### src/rtl/alu_frame_sequencer.sv
`default_nettype none
// ============================================================================
// Module   : alu_frame_sequencer
// Purpose  : Sits between a UART RX byte stream, an ALU and a UART TX.
//            Collects a 3-byte frame (A, B, OP) and issues one ALU request.
//            Then sends the result byte to the TX with a start/done handshake.
//            An inter-byte timeout drops partial frames. RX bytes that arrive
//            while a frame is being processed are dropped and flagged.
// Revision : 1.0 - initial release
// ----------------------------------------------------------------------------
// Ports
//   i_clk         system clock
//   i_rst         asynchronous active-low reset
//   i_rx_data     received byte, valid while i_rx_done=1
//   i_rx_done     one-cycle pulse, new RX byte
//   o_a / o_b     registered ALU operands
//   o_op          registered ALU operator (OP byte bits [NB_OPERADOR-1:0])
//   o_alu_valid   one-cycle ALU request pulse
//   i_alu_result  ALU result
//   i_alu_done    ALU result valid pulse
//   o_tx_data     byte to transmit
//   o_tx_start    one-cycle TX start pulse
//   i_tx_done     one-cycle pulse, TX finished the byte
//   o_busy        high in every state except S_IDLE
//   o_frame_err   one-cycle pulse on inter-byte timeout
//   o_overrun     one-cycle pulse when an RX byte is dropped
// Build option
//   ALU_SEQ_ECHO_EN  when defined, the sequencer transmits A, B and then the
//                    result. Otherwise it transmits the result only.
// ============================================================================
module alu_frame_sequencer #(
  parameter int NB_DATA     = 8,
  parameter int NB_OPERADOR = 6,
  parameter int TIMEOUT_CYC = 1000,
  parameter int NB_TIMER    = 10
) (
  input  logic                   i_clk,
  input  logic                   i_rst,
  input  logic [NB_DATA-1:0]     i_rx_data,
  input  logic                   i_rx_done,
  output logic [NB_DATA-1:0]     o_a,
  output logic [NB_DATA-1:0]     o_b,
  output logic [NB_OPERADOR-1:0] o_op,
  output logic                   o_alu_valid,
  input  logic [NB_DATA-1:0]     i_alu_result,
  input  logic                   i_alu_done,
  output logic [NB_DATA-1:0]     o_tx_data,
  output logic                   o_tx_start,
  input  logic                   i_tx_done,
  output logic                   o_busy,
  output logic                   o_frame_err,
  output logic                   o_overrun
);

  typedef enum logic [2:0] {
    S_IDLE     = 3'd0,
    S_GET_B    = 3'd1,
    S_GET_OP   = 3'd2,
    S_ALU_REQ  = 3'd3,
    S_ALU_WAIT = 3'd4,
    S_TX_LOAD  = 3'd5,
    S_TX_WAIT  = 3'd6
  } state_t;

  // The error pulse is registered. It must be visible in the same cycle the
  // timer reaches TIMEOUT_CYC-1, so expiry is detected one count earlier.
  localparam logic [NB_TIMER-1:0] TIMER_LAST = NB_TIMER'(TIMEOUT_CYC - 2);

  state_t                   state_q;
  logic [NB_TIMER-1:0]      timer_q;
  logic [NB_DATA-1:0]       a_q;
  logic [NB_DATA-1:0]       b_q;
  logic [NB_OPERADOR-1:0]   op_q;
  logic [NB_DATA-1:0]       res_q;
  logic [NB_DATA-1:0]       tx_data_q;
  logic                     alu_valid_q;
  logic                     tx_start_q;
  logic                     busy_q;
  logic                     frame_err_q;
  logic                     overrun_q;

  logic                     timer_expire_d;
  logic [NB_DATA-1:0]       tx_byte_d;

  assign timer_expire_d = (timer_q == TIMER_LAST);

`ifdef ALU_SEQ_ECHO_EN
  // Index of the byte being transmitted: 0=A, 1=B, 2=result.
  logic [1:0] idx_q;

  always_comb begin
    tx_byte_d = res_q;
    case (idx_q)
      2'd0:    tx_byte_d = a_q;
      2'd1:    tx_byte_d = b_q;
      default: tx_byte_d = res_q;
    endcase
  end
`else
  assign tx_byte_d = res_q;
`endif

  always_ff @(posedge i_clk or negedge i_rst) begin
    if (!i_rst) begin
      state_q     <= S_IDLE;
      timer_q     <= '0;
      a_q         <= '0;
      b_q         <= '0;
      op_q        <= '0;
      res_q       <= '0;
      tx_data_q   <= '0;
      alu_valid_q <= 1'b0;
      tx_start_q  <= 1'b0;
      busy_q      <= 1'b0;
      frame_err_q <= 1'b0;
      overrun_q   <= 1'b0;
`ifdef ALU_SEQ_ECHO_EN
      idx_q       <= 2'd0;
`endif
    end else begin
      alu_valid_q <= 1'b0;
      tx_start_q  <= 1'b0;
      frame_err_q <= 1'b0;
      overrun_q   <= 1'b0;

      case (state_q)
        S_IDLE: begin
          if (i_rx_done) begin
            a_q     <= i_rx_data;
            timer_q <= '0;
            busy_q  <= 1'b1;
            state_q <= S_GET_B;
          end
        end

        S_GET_B: begin
          // When a byte and expiry land in the same cycle, the byte takes priority.
          if (i_rx_done) begin
            b_q     <= i_rx_data;
            timer_q <= '0;
            state_q <= S_GET_OP;
          end else if (timer_expire_d) begin
            frame_err_q <= 1'b1;
            timer_q     <= '0;
            busy_q      <= 1'b0;
            state_q     <= S_IDLE;
          end else begin
            timer_q <= timer_q + NB_TIMER'(1);
          end
        end

        S_GET_OP: begin
          if (i_rx_done) begin
            op_q    <= i_rx_data[NB_OPERADOR-1:0];
            timer_q <= '0;
            state_q <= S_ALU_REQ;
          end else if (timer_expire_d) begin
            frame_err_q <= 1'b1;
            timer_q     <= '0;
            busy_q      <= 1'b0;
            state_q     <= S_IDLE;
          end else begin
            timer_q <= timer_q + NB_TIMER'(1);
          end
        end

        S_ALU_REQ: begin
          overrun_q   <= i_rx_done;
          alu_valid_q <= 1'b1;
          state_q     <= S_ALU_WAIT;
        end

        S_ALU_WAIT: begin
          overrun_q <= i_rx_done;
          if (i_alu_done) begin
            res_q   <= i_alu_result;
            state_q <= S_TX_LOAD;
          end
        end

        S_TX_LOAD: begin
          overrun_q  <= i_rx_done;
          tx_data_q  <= tx_byte_d;
          tx_start_q <= 1'b1;
          state_q    <= S_TX_WAIT;
        end

        S_TX_WAIT: begin
          overrun_q <= i_rx_done;
          if (i_tx_done) begin
`ifdef ALU_SEQ_ECHO_EN
            if (idx_q == 2'd2) begin
              idx_q   <= 2'd0;
              busy_q  <= 1'b0;
              state_q <= S_IDLE;
            end else begin
              idx_q   <= idx_q + 2'd1;
              state_q <= S_TX_LOAD;
            end
`else
            busy_q  <= 1'b0;
            state_q <= S_IDLE;
`endif
          end
        end

        default: begin
          busy_q  <= 1'b0;
          state_q <= S_IDLE;
        end
      endcase
    end
  end

  assign o_a         = a_q;
  assign o_b         = b_q;
  assign o_op        = op_q;
  assign o_alu_valid = alu_valid_q;
  assign o_tx_data   = tx_data_q;
  assign o_tx_start  = tx_start_q;
  assign o_busy      = busy_q;
  assign o_frame_err = frame_err_q;
  assign o_overrun   = overrun_q;

endmodule
`default_nettype wire

### config.mk
export PLATFORM = ihp-sg13g2
export DESIGN_NAME = alu_frame_sequencer
export DESIGN_NICKNAME = d
export VERILOG_FILES = /design/src/rtl/alu_frame_sequencer.sv
export SDC_FILE = /design/constraint.sdc
export NUM_CORES = 1
export LEC_CHECK = 0
export ABC_AREA = 1
export CAP_MARGIN = 5
export CORE_MARGIN = 20
export CORE_UTILIZATION = 58
export CTS_BUF_LIST = sg13g2_buf_4 sg13g2_buf_8 sg13g2_buf_16
export DETAILED_ROUTE_END_ITERATION = 6
export DONT_BUFFER_PORTS = 1
export GPL_TIMING_DRIVEN = 0
export PLACE_DENSITY_LB_ADDON = 0.2
export SLEW_MARGIN = 5
export SYNTH_ARGS = -nofsm -noshare
export SYNTH_HDL_FRONTEND = slang
export SYNTH_SLANG_ARGS = --single-unit
### constraint.sdc
create_clock -name i_clk -period 2.4 [get_ports i_clk]
set_input_delay 0.36 -clock i_clk [delete_from_list [all_inputs] [get_ports i_clk]]
set_output_delay 0.36 -clock i_clk [all_outputs]
set_load 0.005 [all_outputs]
* Word-level counts from Yosys, hierarchy flattened *
Index checks and enable logic that the tools add are counted.

operators by class
  $add $sub $neg = 1
  eq/ne operators = 12
  mux-type cells = 22
  bitwise logic cells = 1
  reduce and logical (&&, ||, !) cells = 12

operators with widths
  operator                                                number
  two-way mux 10 bit                                      3
  one-hot mux 3 bit (7 select lines)                      1
  one-hot mux 10 bit (2 select lines)                     1
  two-way mux 3 bit                                       6
  adder 10 x 1 -> 10 bit (second input constant)          1
  == test 10 bit (second input constant)                  1
  two-way mux 1 bit                                       10
  AND reduction 2 bit                                     5
  == test 3 bit (second input constant)                   3
  inequality test 2 bit (second input constant)           4
  == test 3 x 2 -> 1 bit (second input constant)          2
  AND reduction 5 bit                                     1
  one-hot mux 1 bit (4 select lines)                      1
  OR reduction 4 bit                                      1
  == test 3 x 1 -> 1 bit (second input constant)          1
  zero test 3 bit                                         1
  AND reduction 3 bit                                     1
  OR reduction 3 bit                                      1
  inequality test 2 x 1 -> 1 bit (second input constant)  1
  nonzero test 2 bit                                      1
  OR reduction 2 bit                                      1
  inverter 1 bit                                          1

storage, ports and cells
  bits in registers = 56
  input port bits = 21
  output and inout bits = 35
  logic and storage cells = 60

* Depth between registers and ports, before layout *
Gate-level depths: netlist of the first run.

  word-level depth = 4
  gate-level depth with buffers = 9
  gate-level depth less buffers = 8

* Worst setup path before layout of the first run *
OpenSTA, ideal clock, no wires.

  kind = input to register
  start point = input port i_rx_done
  end point = register op_q[0] (netlist: o_op[0])
  setup time = 128 ps
  arrival time = 828 ps
  required time = 2272 ps
  slack = 1444 ps
  stages on the path = 5
  buffers on the path = 1
  path through = inv_1 nor2_2 nand3_1 buf_2 o21ai_1

between the ends
  longest elaborated chain between the ends = 1

RTL lines
  item                                  RTL line  text
  start, declared                       40        input logic i_rx_done,
  AND reduction 2 bit (no source line)  --
  end signal, assigned                  154       op_q <= i_rx_data[NB_OPERADOR-1:0];
  end, declared                         73        logic [NB_OPERADOR-1:0] op_q;

Every way passes these cells.
A chain may end at the register's enable or synchronous reset.

* Worst setup path in the final report of the first run *
  start point = register state_q[2]
  end point = register res_q[4]

between the ends
  longest elaborated chain between the ends = 2

RTL lines
  item                                  RTL line  text
  start, declared                       69        state_t state_q;
  start signal, assigned                105       state_q <= S_IDLE;
  start signal, assigned                132       state_q <= S_GET_B;
  start signal, assigned                141       state_q <= S_GET_OP;
  == test 3 bit                         126       case (state_q)
  AND reduction 2 bit (no source line)  --
  end signal, assigned                  176       res_q <= i_alu_result;
  end, declared                         74        logic [NB_DATA-1:0] res_q;

Every way passes these cells.

==> results of run 1 <==
## kinds of logic (layout without fill, tap and decap cells)
group	Yosys count	after routing
and+or+nand+nor	117	117
buffers and inverters	39	54
xor gates and xnor gates	1	1
DFF	56	56
muxes	2	2
AOI/OAI and AO/OA	47	47
## per-layer routing
metal   routed length, um  part of all wire, %
Metal5                  0                    0
Metal4                 58                 0.81
Metal3               3339                   46
Metal2               3802                   53
## cell type report
class                      instances  area share (%)
clock buffer                       9           2.832
multi-input combinational        167           31.12
sequential                        56           59.48
buffer                             7           1.652
timing repair buffer               6          0.9441
inverter                          32           3.973
## how the worst max path moves through the flow
| stage | startpoint | end | slack (ns) |
|---|---|---|---|
| 3_3_place_gp | i_rx_done | o_b[3]$_DFFE_PN0P_ | 1.28 |
| 2_1_floorplan | i_rx_done | o_op[0]$_DFFE_PN0P_ | 1.44 |
| 4_1_cts | state_q[2]$_DFFE_PN0P_ | res_q[4]$_DFFE_PN0P_ | 1.16 |
| 5_1_grt | state_q[2]$_DFFE_PN0P_ | res_q[5]$_DFFE_PN0P_ | 1.05 |
| 6_report | state_q[2]$_DFFE_PN0P_ | res_q[4]$_DFFE_PN0P_ | 1.18 |
| 3_5_place_dp | i_rx_done | o_b[5]$_DFFE_PN0P_ | 1.17 |
## cells in the mapped netlist (all sizes together)
cell / n
nand3b: 1
dfrbpq: 56
nand4: 3
nand2: 58
a21oi: 14
nor2: 31
nand2b: 1
nor4: 1
a221oi: 1
o21ai: 32
inv: 32
buf: 7
nor2b: 5
nand3: 8
xnor2: 1
mux2: 2
and2: 2
nor3: 7
## sequential cells by signal, indices dropped and copies added (netlist names)
| name | flops |
|---|---|
| timer_q | 10 |
| o_a | 8 |
| o_b | 8 |
| o_tx_data | 8 |
| res_q | 8 |
| o_op | 6 |
| state_q | 3 |
| o_alu_valid | 1 |
| o_busy | 1 |
| o_frame_err | 1 |
| o_overrun | 1 |
| o_tx_start | 1 |
## critical path: cells and delay by family, from the launching register on
kind | cells | cell delay (ns)
buffers and inverters | 5 | 0.64
AOI/OAI and AO/OA | 1 | 0.04
and+or+nand+nor | 2 | 0.22
DFF | 1 | 0.20
## power by group
part           internal (mW)  total (mW)  switching (mW)
logic                  0.211       0.548           0.337
clock network          0.138       0.320           0.182
registers               1.76        1.92           0.164
==> impl_metrics.csv, run 1 <==
group,metric,value,unit
detailed_routing,via_count,1737,
detailed_routing,drt_iter0_markers,86,
grt,grt_max_degree,57,
sta,final.setup.worst_slack,1.179,ns
power_and_ir_drop,p_per_area,604.9,nW/um2
place,preCtsSetupSlack,1.168,ns
grt,gr-total-overflow,0,
sta,drv_slew,0,
sta,relSlewSlack,93.21,%
detailed_routing,drtPass1Iterations,4,
critical_path,cp-end-kind,"register",
critical_path,cp_data_required_time,2.51,ns
layout,stdcell_area,4612,um2
detailed_routing,drt_wl_total,7200,um
logic_synthesis,synthSimpleGateAreaFrac,21.34,%
logic_synthesis,synth.yosys.seq_area_share,61.82,%
critical_path,path_common_cell,"buf_1",
cts,cts_tree,"done",
worst_hold_path,hold_depth,1,
floorplanning,initial_core_util,61.43,%
grt,first_global_vias,1892,
sta,fin_crit,1.221,ns
place,port_buffers,0,
detailed_routing,drc_errors,0,
logic_synthesis,yosysTopAreaCellShare,61.82,%
critical_path,r2r_end,"res_q[4]$_DFFE_PN0P_",
cts,clkTransAtPathRegs,0.05,ns
critical_path,worstPathArrival,1.33,ns
place,post_dp_cell_area,4482,um2
place,globalplace.congestion,0.5050,
logic_synthesis,synth_seq_cells,56,
place,place_hpwl,5480,um
critical_path,path_cells,"buf_8 > buf_1 > nand3_1 > buf_1 > buf_2 > buf_1 > nor2_1 > a21oi_1",
critical_path,cpPeakStageDelay,0.20,ns
layout,stdcell_count,277,
layout,fillers,360,
worst_hold_path,hold_class,"in2reg",
cts,cts_buffers,9,
logic_synthesis,yosysWarnings,1,
sta,tightest_slew,0.1703,ns
logic_synthesis,syn_area,4438,um2
critical_path,reg2reg_slack,1.18,ns
critical_path,reg2regPathDepth,8,
cts,cts_resized,0,
logic_synthesis,synth_xor_area_share,0.3271,%
cts,post-cts-setup-buffers,0,
detailed_routing,ant_nets,0,
worst_hold_path,hold_start,"i_rx_done",
sta,tns,0,ns
cts,clockRootBuffer,"buf_4",
grt,gr-usage-metal3,10.84,%
sta,finalSetupViolations,0,
logic_synthesis,yosys.area.top_type,"dfrbpq_1",
sta,fin_crit_sh,50.87,%
detailed_routing,wl_per_cell,25.99,um
critical_path,worst-path-max-fanout,8,
grt,grt_pass1_wl,11640,um
grt,busiest_layer,"Metal2",
job,maxCapViolCount,0,
layout,seqCellArea,2743,um2
cts,hold_buffers,0,
grt,grt_use_metal4,0,%
layout,multi_input_comb_area,1435,um2
critical_path,start_kind,"register",
cts,worstSkewPairLatency,0.23,ns
cts,cts_max_path_buffers,2,
cts,htreeDepth,3,
logic_synthesis,synth.mux.area_fraction,0.8177,%
power_and_ir_drop,ir_worst_vdd,0.004014,V
layout,final_core_util,63.84,%
power_and_ir_drop,p_leak,185.3,nW
floorplanning,dieHeight,127.5,um
layout,layout_common_cells,"dfrbpq_1 (56), nand2_1 (51), o21ai_1 (32)",
layout,n_antenna_cell,0,
cts,cts_sinks,56,
grt,grt_use_metal2,15.60,%
layout,drive_gt1_share,10.47,%
sta,rsz0062_at_grt,"false",
logic_synthesis,yosys-top-cells-area,"dfrbpq_1 (62%), nand2_1 (8.3%), o21ai_1 (6.5%)",
critical_path,regToRegStartpoint,"state_q[2]$_DFFE_PN0P_",
floorplanning,nWellTaps,0,
logic_synthesis,synth_comb_area_leader,"simple AND/OR/NAND/NOR gates",
logic_synthesis,syn_inst,262,
grt,grt.total_usage,6.468,%
sta,finalHoldWorstSlack,0.1797,ns
sta,max_freq,819.0,MHz
layout,area_delta_synth_final,3.925,%
sta,skew,0.006168,ns
logic_synthesis,synth-compound-area-share,9.853,%
layout,layout_commonest_cell,"dfrbpq_1",
critical_path,slowest_stage,"dfrbpq_1",
sta,drv_fanout,0,
floorplanning,num_io_pins,56,
logic_synthesis,ys_types,25,
power_and_ir_drop,power,2.790,mW
floorplanning,dieArea,16250,um2
detailed_routing,viasPerCell,6.271,
floorplanning,core_area,7225,um2
place,dp.cells,268,
sta,finalHoldViolCount,0,
logic_synthesis,synth_nets,283,
status,status,"complete, no violations",
floorplanning,die_w,127.5,um
grt,antenna_found_initial,0,
floorplanning,core.rowCount,22,
layout,final_net_count,300,
critical_path,crit_type,"reg2reg",
logic_synthesis,syn_area_per_cell,16.94,um2
worst_hold_path,holdPathEnd,"o_frame_err$_DFF_PN0_",
Note: power is estimated with default switching activity, not from simulation.
==> run 2: changes to the inputs <==
==> constraint.sdc (replaced) <==
create_clock -name i_clk -period 1.2 [get_ports i_clk]
set_input_delay 0.18 -clock i_clk [delete_from_list [all_inputs] [get_ports i_clk]]
set_output_delay 0.18 -clock i_clk [all_outputs]
set_load 0.005 [all_outputs]
==> impl_metrics.csv, run 2 (synthesis gave the netlist of run 1 again) <==
group,metric,value,unit
status,status,"complete, no violations",
place,post_dp_cell_area,4482,um2
place,dp.cells,268,
detailed_routing,drc_errors,0,
floorplanning,initial_core_util,61.43,%
layout,n_antenna_cell,0,
layout,area_delta_synth_final,6.296,%
layout,layout_common_cells,"dfrbpq_1 (55), nand2_1 (51), o21ai_1 (32)",
sta,final.setup.worst_slack,0.1085,ns
cts,cts_tree,"done",
critical_path,worstPathArrival,1.19,ns
layout,stdcell_count,288,
cts,cts_max_path_buffers,2,
floorplanning,num_io_pins,56,
sta,fin_crit,1.091,ns
floorplanning,dieArea,16250,um2
sta,drv_slew,0,
place,place_hpwl,5480,um
sta,finalSetupViolations,0,
grt,gr-total-overflow,0,
detailed_routing,drtPass1Iterations,4,
sta,finalHoldViolCount,0,
grt,grt.total_usage,6.480,%
layout,drive_gt1_share,11.81,%
place,globalplace.congestion,0.5050,
sta,max_freq,916.2,MHz
power_and_ir_drop,p_per_area,1200,nW/um2
floorplanning,core.rowCount,22,
detailed_routing,dr_wl_metal3,3450,um
job,maxCapViolCount,0,
power_and_ir_drop,ir_worst_vdd,0.008038,V
detailed_routing,wl_per_cell,25.59,um
grt,grt_pass1_wl,11660,um
power_and_ir_drop,p_leak,178.9,nW
grt,grt_max_degree,57,
sta,skew,0.006973,ns
detailed_routing,drt_iter0_markers,97,
critical_path,cp_data_required_time,1.29,ns
power_and_ir_drop,power,5.659,mW
floorplanning,core_area,7225,um2
cts,cts_buffers,9,
detailed_routing,metal2_length,3819,um
detailed_routing,wl_metal4,99,um
layout,final_core_util,65.29,%
place,preCtsSetupSlack,-0.01916,ns
layout,stdcell_area,4717,um2
critical_path,worst-path-max-fanout,8,
cts,worstSkewPairLatency,0.23,ns
critical_path,crit_type,"reg2reg",
detailed_routing,via_count,1799,
layout,final_net_count,311,
detailed_routing,ant_nets,0,
cts,cts_sinks,56,
sta,finalHoldWorstSlack,0.02391,ns
worst_hold_path,hold_class,"in2reg",
detailed_routing,viasPerCell,6.247,
floorplanning,die_w,127.5,um
critical_path,cp-end-kind,"register",
floorplanning,dieHeight,127.5,um
critical_path,start_kind,"register",
place,port_buffers,0,
grt,first_global_vias,1894,
detailed_routing,drt_wl_total,7369,um
layout,largest_reg_flops,10,
cts,clockRootBuffer,"buf_4",
layout,top_register,"timer_q",
sta,relSlewSlack,92.53,%
grt,antenna_found_initial,0,
sta,tns,0,ns
sta,drv_fanout,0,
floorplanning,nWellTaps,0,
sta,fin_crit_sh,90.96,%
cts,htreeDepth,3,
sta,tightest_slew,0.1873,ns
layout,layout_commonest_cell,"dfrbpq_1",
cts,clkTransAtPathRegs,0.05,ns
run 2: path summary, 6_finish.rpt:
kind / cells past startpoint / endpoint / start / slack [ns]
max: 6 / o_a[4]$_DFFE_PN0P_ / state_q[1]$_DFFE_PN0P_ / 0.11
min: 1 / timer_q[3]$_DFFE_PN0P_ / i_rx_done / 0.02
max reg2reg: 6 / o_a[4]$_DFFE_PN0P_ / state_q[1]$_DFFE_PN0P_ / 0.11
min reg2reg: 2 / timer_q[7]$_DFFE_PN0P_ / timer_q[7]$_DFFE_PN0P_ / 0.29
max in group asynchronous: 0 / o_tx_start$_DFF_PN0_ / i_rst / 1.11
min in group asynchronous: 0 / o_b[1]$_DFFE_PN0P_ / i_rst / 0.05
run 2: where the power goes:
group,switching (mW),internal [mW]
sequential,0.331,3.52
clock,0.363,0.277
combinational,0.697,0.472
run 2: what timing repair did:
| action | CTS | global route |
|---|---|---|
| cloned | 0 | 0 |
| setup buffers | 0 | 10 |
| hold buffers | 1 | 0 |
| endpoints found under the hold margin | 1 | 0 |
| pin swaps | 0 | 4 |
| endpoints found under the setup margin | 5 | 18 |
| gates resized for setup | 1 | 5 |
run 2: cell type report:
cell class | instances | area (um2)
inverter | 32 | 183.3
fill | 356 | 2508
timing repair buffer | 17 | 141.5
multi-input combinational | 167 | 1439
buffer | 7 | 78.02
clock buffer | 9 | 130.6
sequential | 56 | 2745
run 2: metal layers:
metal | share of wire [%] | vias to the layer above | track usage [%]
Metal1 | - | 938 | -
Metal2 | 52 | 839 | 15.63
Metal3 | 47 | 22 | 10.86
Metal4 | 1.3 | 0 | 0
Metal5 | 0 | - | 0
run 2: worst max-delay path, cell delays in order (launching register included):
cell,delay (ns)
dfrbpq_2,0.23
nor2_2,0.11
buf_1,0.11
nand2_2,0.12
buf_2,0.13
buf_1,0.15
o21ai_1,0.12
==> run 3: changes to the inputs <==
--- a/config.mk
+++ b/config.mk
@@ -8,7 +8,7 @@
 export ABC_AREA = 1
 export CAP_MARGIN = 5
 export CORE_MARGIN = 20
-export CORE_UTILIZATION = 58
+export CORE_UTILIZATION = 30
 export CTS_BUF_LIST = sg13g2_buf_4 sg13g2_buf_8 sg13g2_buf_16
 export DETAILED_ROUTE_END_ITERATION = 6
 export DONT_BUFFER_PORTS = 1
==> constraint.sdc (replaced) <==
create_clock -name i_clk -period 1.4 [get_ports i_clk]
set_input_delay 0.21 -clock i_clk [delete_from_list [all_inputs] [get_ports i_clk]]
set_output_delay 0.21 -clock i_clk [all_outputs]
set_load 0.005 [all_outputs]
==> impl_metrics.csv, run 3 (synthesis gave the netlist of run 1 again) <==
group,metric,value,unit
detailed_routing,drtPass1Iterations,4,
power_and_ir_drop,ir_worst_vdd,0.008282,V
critical_path,worst-path-max-fanout,8,
grt,gr-total-overflow,0,
detailed_routing,via_count,1764,
grt,grt.total_usage,4.418,%
floorplanning,core.rowCount,31,
critical_path,cpPeakStageDelay,0.24,ns
worst_hold_path,holdPathEnd,"timer_q[3]$_DFFE_PN0P_",
cts,clockRootBuffer,"buf_4",
detailed_routing,drt_wl_total,8166,um
floorplanning,dieHeight,161.6,um
critical_path,start_kind,"register",
cts,cts_buffers,9,
critical_path,cp-end-kind,"register",
sta,relSlewSlack,92.06,%
critical_path,slowest_stage,"dfrbpq_1",
cts,worstSkewPairLatency,0.24,ns
place,dp.cells,268,
sta,finalSetupViolations,0,
critical_path,crit_type,"reg2reg",
cts,cts_tree,"done",
detailed_routing,drc_errors,0,
sta,finalHoldViolCount,0,
sta,tightest_slew,0.1990,ns
power_and_ir_drop,p_per_area,1040,nW/um2
grt,grt_pass1_wl,12410,um
layout,stdcell_area,4659,um2
detailed_routing,ant_nets,0,
layout,drive_gt1_share,10.64,%
sta,rsz0062_at_grt,"false",
grt,antenna_found_initial,0,
layout,layout_common_cells,"dfrbpq_1 (56), nand2_1 (51), o21ai_1 (32)",
floorplanning,dieArea,26120,um2
sta,finalHoldWorstSlack,0.05677,ns
sta,drv_fanout,0,
place,port_buffers,0,
critical_path,path_cells,"inv_2 > nor2_1 > nand2_2 > buf_2 > buf_1 > o21ai_1",
cts,clkTransAtPathRegs,0.05,ns
detailed_routing,drt_iter0_markers,56,
cts,cts_max_path_buffers,2,
layout,top_register,"timer_q",
job,maxCapViolCount,0,
floorplanning,die_w,161.6,um
cts,htreeDepth,3,
grt,first_global_vias,1833,
critical_path,r2r_end,"o_tx_data[0]$_DFFE_PN0P_",
place,globalplace.congestion,0.5036,
floorplanning,num_io_pins,56,
worst_hold_path,hold_class,"in2reg",
layout,final_core_util,32.74,%
status,status,"complete, no violations",
floorplanning,core_area,14230,um2
sta,tns,0,ns
grt,grt_max_degree,57,
floorplanning,nWellTaps,0,
layout,area_delta_synth_final,4.988,%
sta,fin_crit_sh,86.86,%
sta,skew,0.004716,ns
layout,layout_commonest_cell,"dfrbpq_1",
worst_hold_path,hold_start,"i_rx_done",
critical_path,regToRegStartpoint,"state_q[0]$_DFFE_PN0P_",
sta,drv_slew,0,
layout,stdcell_count,282,
worst_hold_path,hold_depth,1,
power_and_ir_drop,p_leak,614.2,nW
floorplanning,initial_core_util,31.19,%
place,post_dp_cell_area,4482,um2
critical_path,cp_data_required_time,1.51,ns
critical_path,reg2regPathDepth,6,
layout,n_antenna_cell,0,
layout,final_net_count,305,
layout,largest_reg_flops,10,
place,preCtsSetupSlack,0.1208,ns
cts,cts_sinks,56,
detailed_routing,viasPerCell,6.255,
critical_path,reg2reg_slack,0.18,ns
sta,max_freq,822.3,MHz
critical_path,worstPathArrival,1.32,ns
detailed_routing,wl_per_cell,28.96,um
sta,fin_crit,1.216,ns
sta,final.setup.worst_slack,0.1839,ns
power_and_ir_drop,power,4.845,mW
place,place_hpwl,6011,um
## run 3: cell count changes in the layout (fill, tap and decap cells not counted)
cell / before / now
dfrbpq_1: 55 / 56
buf_2: 7 / 6
dfrbpq_2: 1 / 0
nor2_2: 4 / 3
buf_4: 10 / 9
nor2_1: 27 / 28
buf_1: 14 / 10
## run 3: worst max-delay path by stage
| stage | start | to | depth (start not counted) |
|---|---|---|---|
| after floorplan | state_q[1]$_DFFE_PN0P_ | timer_q[9]$_DFFE_PN0P_ | 7 |
| after global placement | state_q[1]$_DFFE_PN0P_ | res_q[4]$_DFFE_PN0P_ | 6 |
| after detailed placement | state_q[2]$_DFFE_PN0P_ | res_q[4]$_DFFE_PN0P_ | 8 |
| after CTS | state_q[2]$_DFFE_PN0P_ | res_q[4]$_DFFE_PN0P_ | 8 |
| after global routing | state_q[2]$_DFFE_PN0P_ | res_q[4]$_DFFE_PN0P_ | 8 |
| final | state_q[0]$_DFFE_PN0P_ | o_tx_data[0]$_DFFE_PN0P_ | 6 |
## run 3: final cells by class
class,count,area [um2]
fill,932,9571
timing repair buffer,11,88.91
clock buffer,9,130.6
multi-input combinational,167,1435
sequential,56,2743
buffer,7,78.02
inverter,32,183.3
## run 3: timing repair
| item | 4_1_cts | 5_1_grt |
|---|---|---|
| endpoints found under the hold margin | 0 | 1 |
| setup buffers | 0 | 4 |
| gates resized for setup | 0 | 1 |
| setup endpoints to repair | 0 | 3 |
| hold buffers | 0 | 1 |
## run 3: layer usage
layer | global-route usage (%) | routed length [um] | up-vias
Metal1 | - | - | 933
Metal2 | 11.09 | 4433 | 819
Metal3 | 7.054 | 3689 | 12
Metal4 | 0 | 42 | 0
Metal5 | 0 | 0 | -
## run 3: worst max-delay path: cells and delay by family, from the launching register on
kind	cells	cell delay [ns]
DFF	1	0.24
AOI/OAI and AO/OA	1	0.11
and+or+nand+nor	2	0.36
buffers and inverters	3	0.36
## run 3: power by group
group | switching (mW) | internal (mW)
Sequential | 0.276 | 3.01
Combinational | 0.595 | 0.384
Clock | 0.340 | 0.238
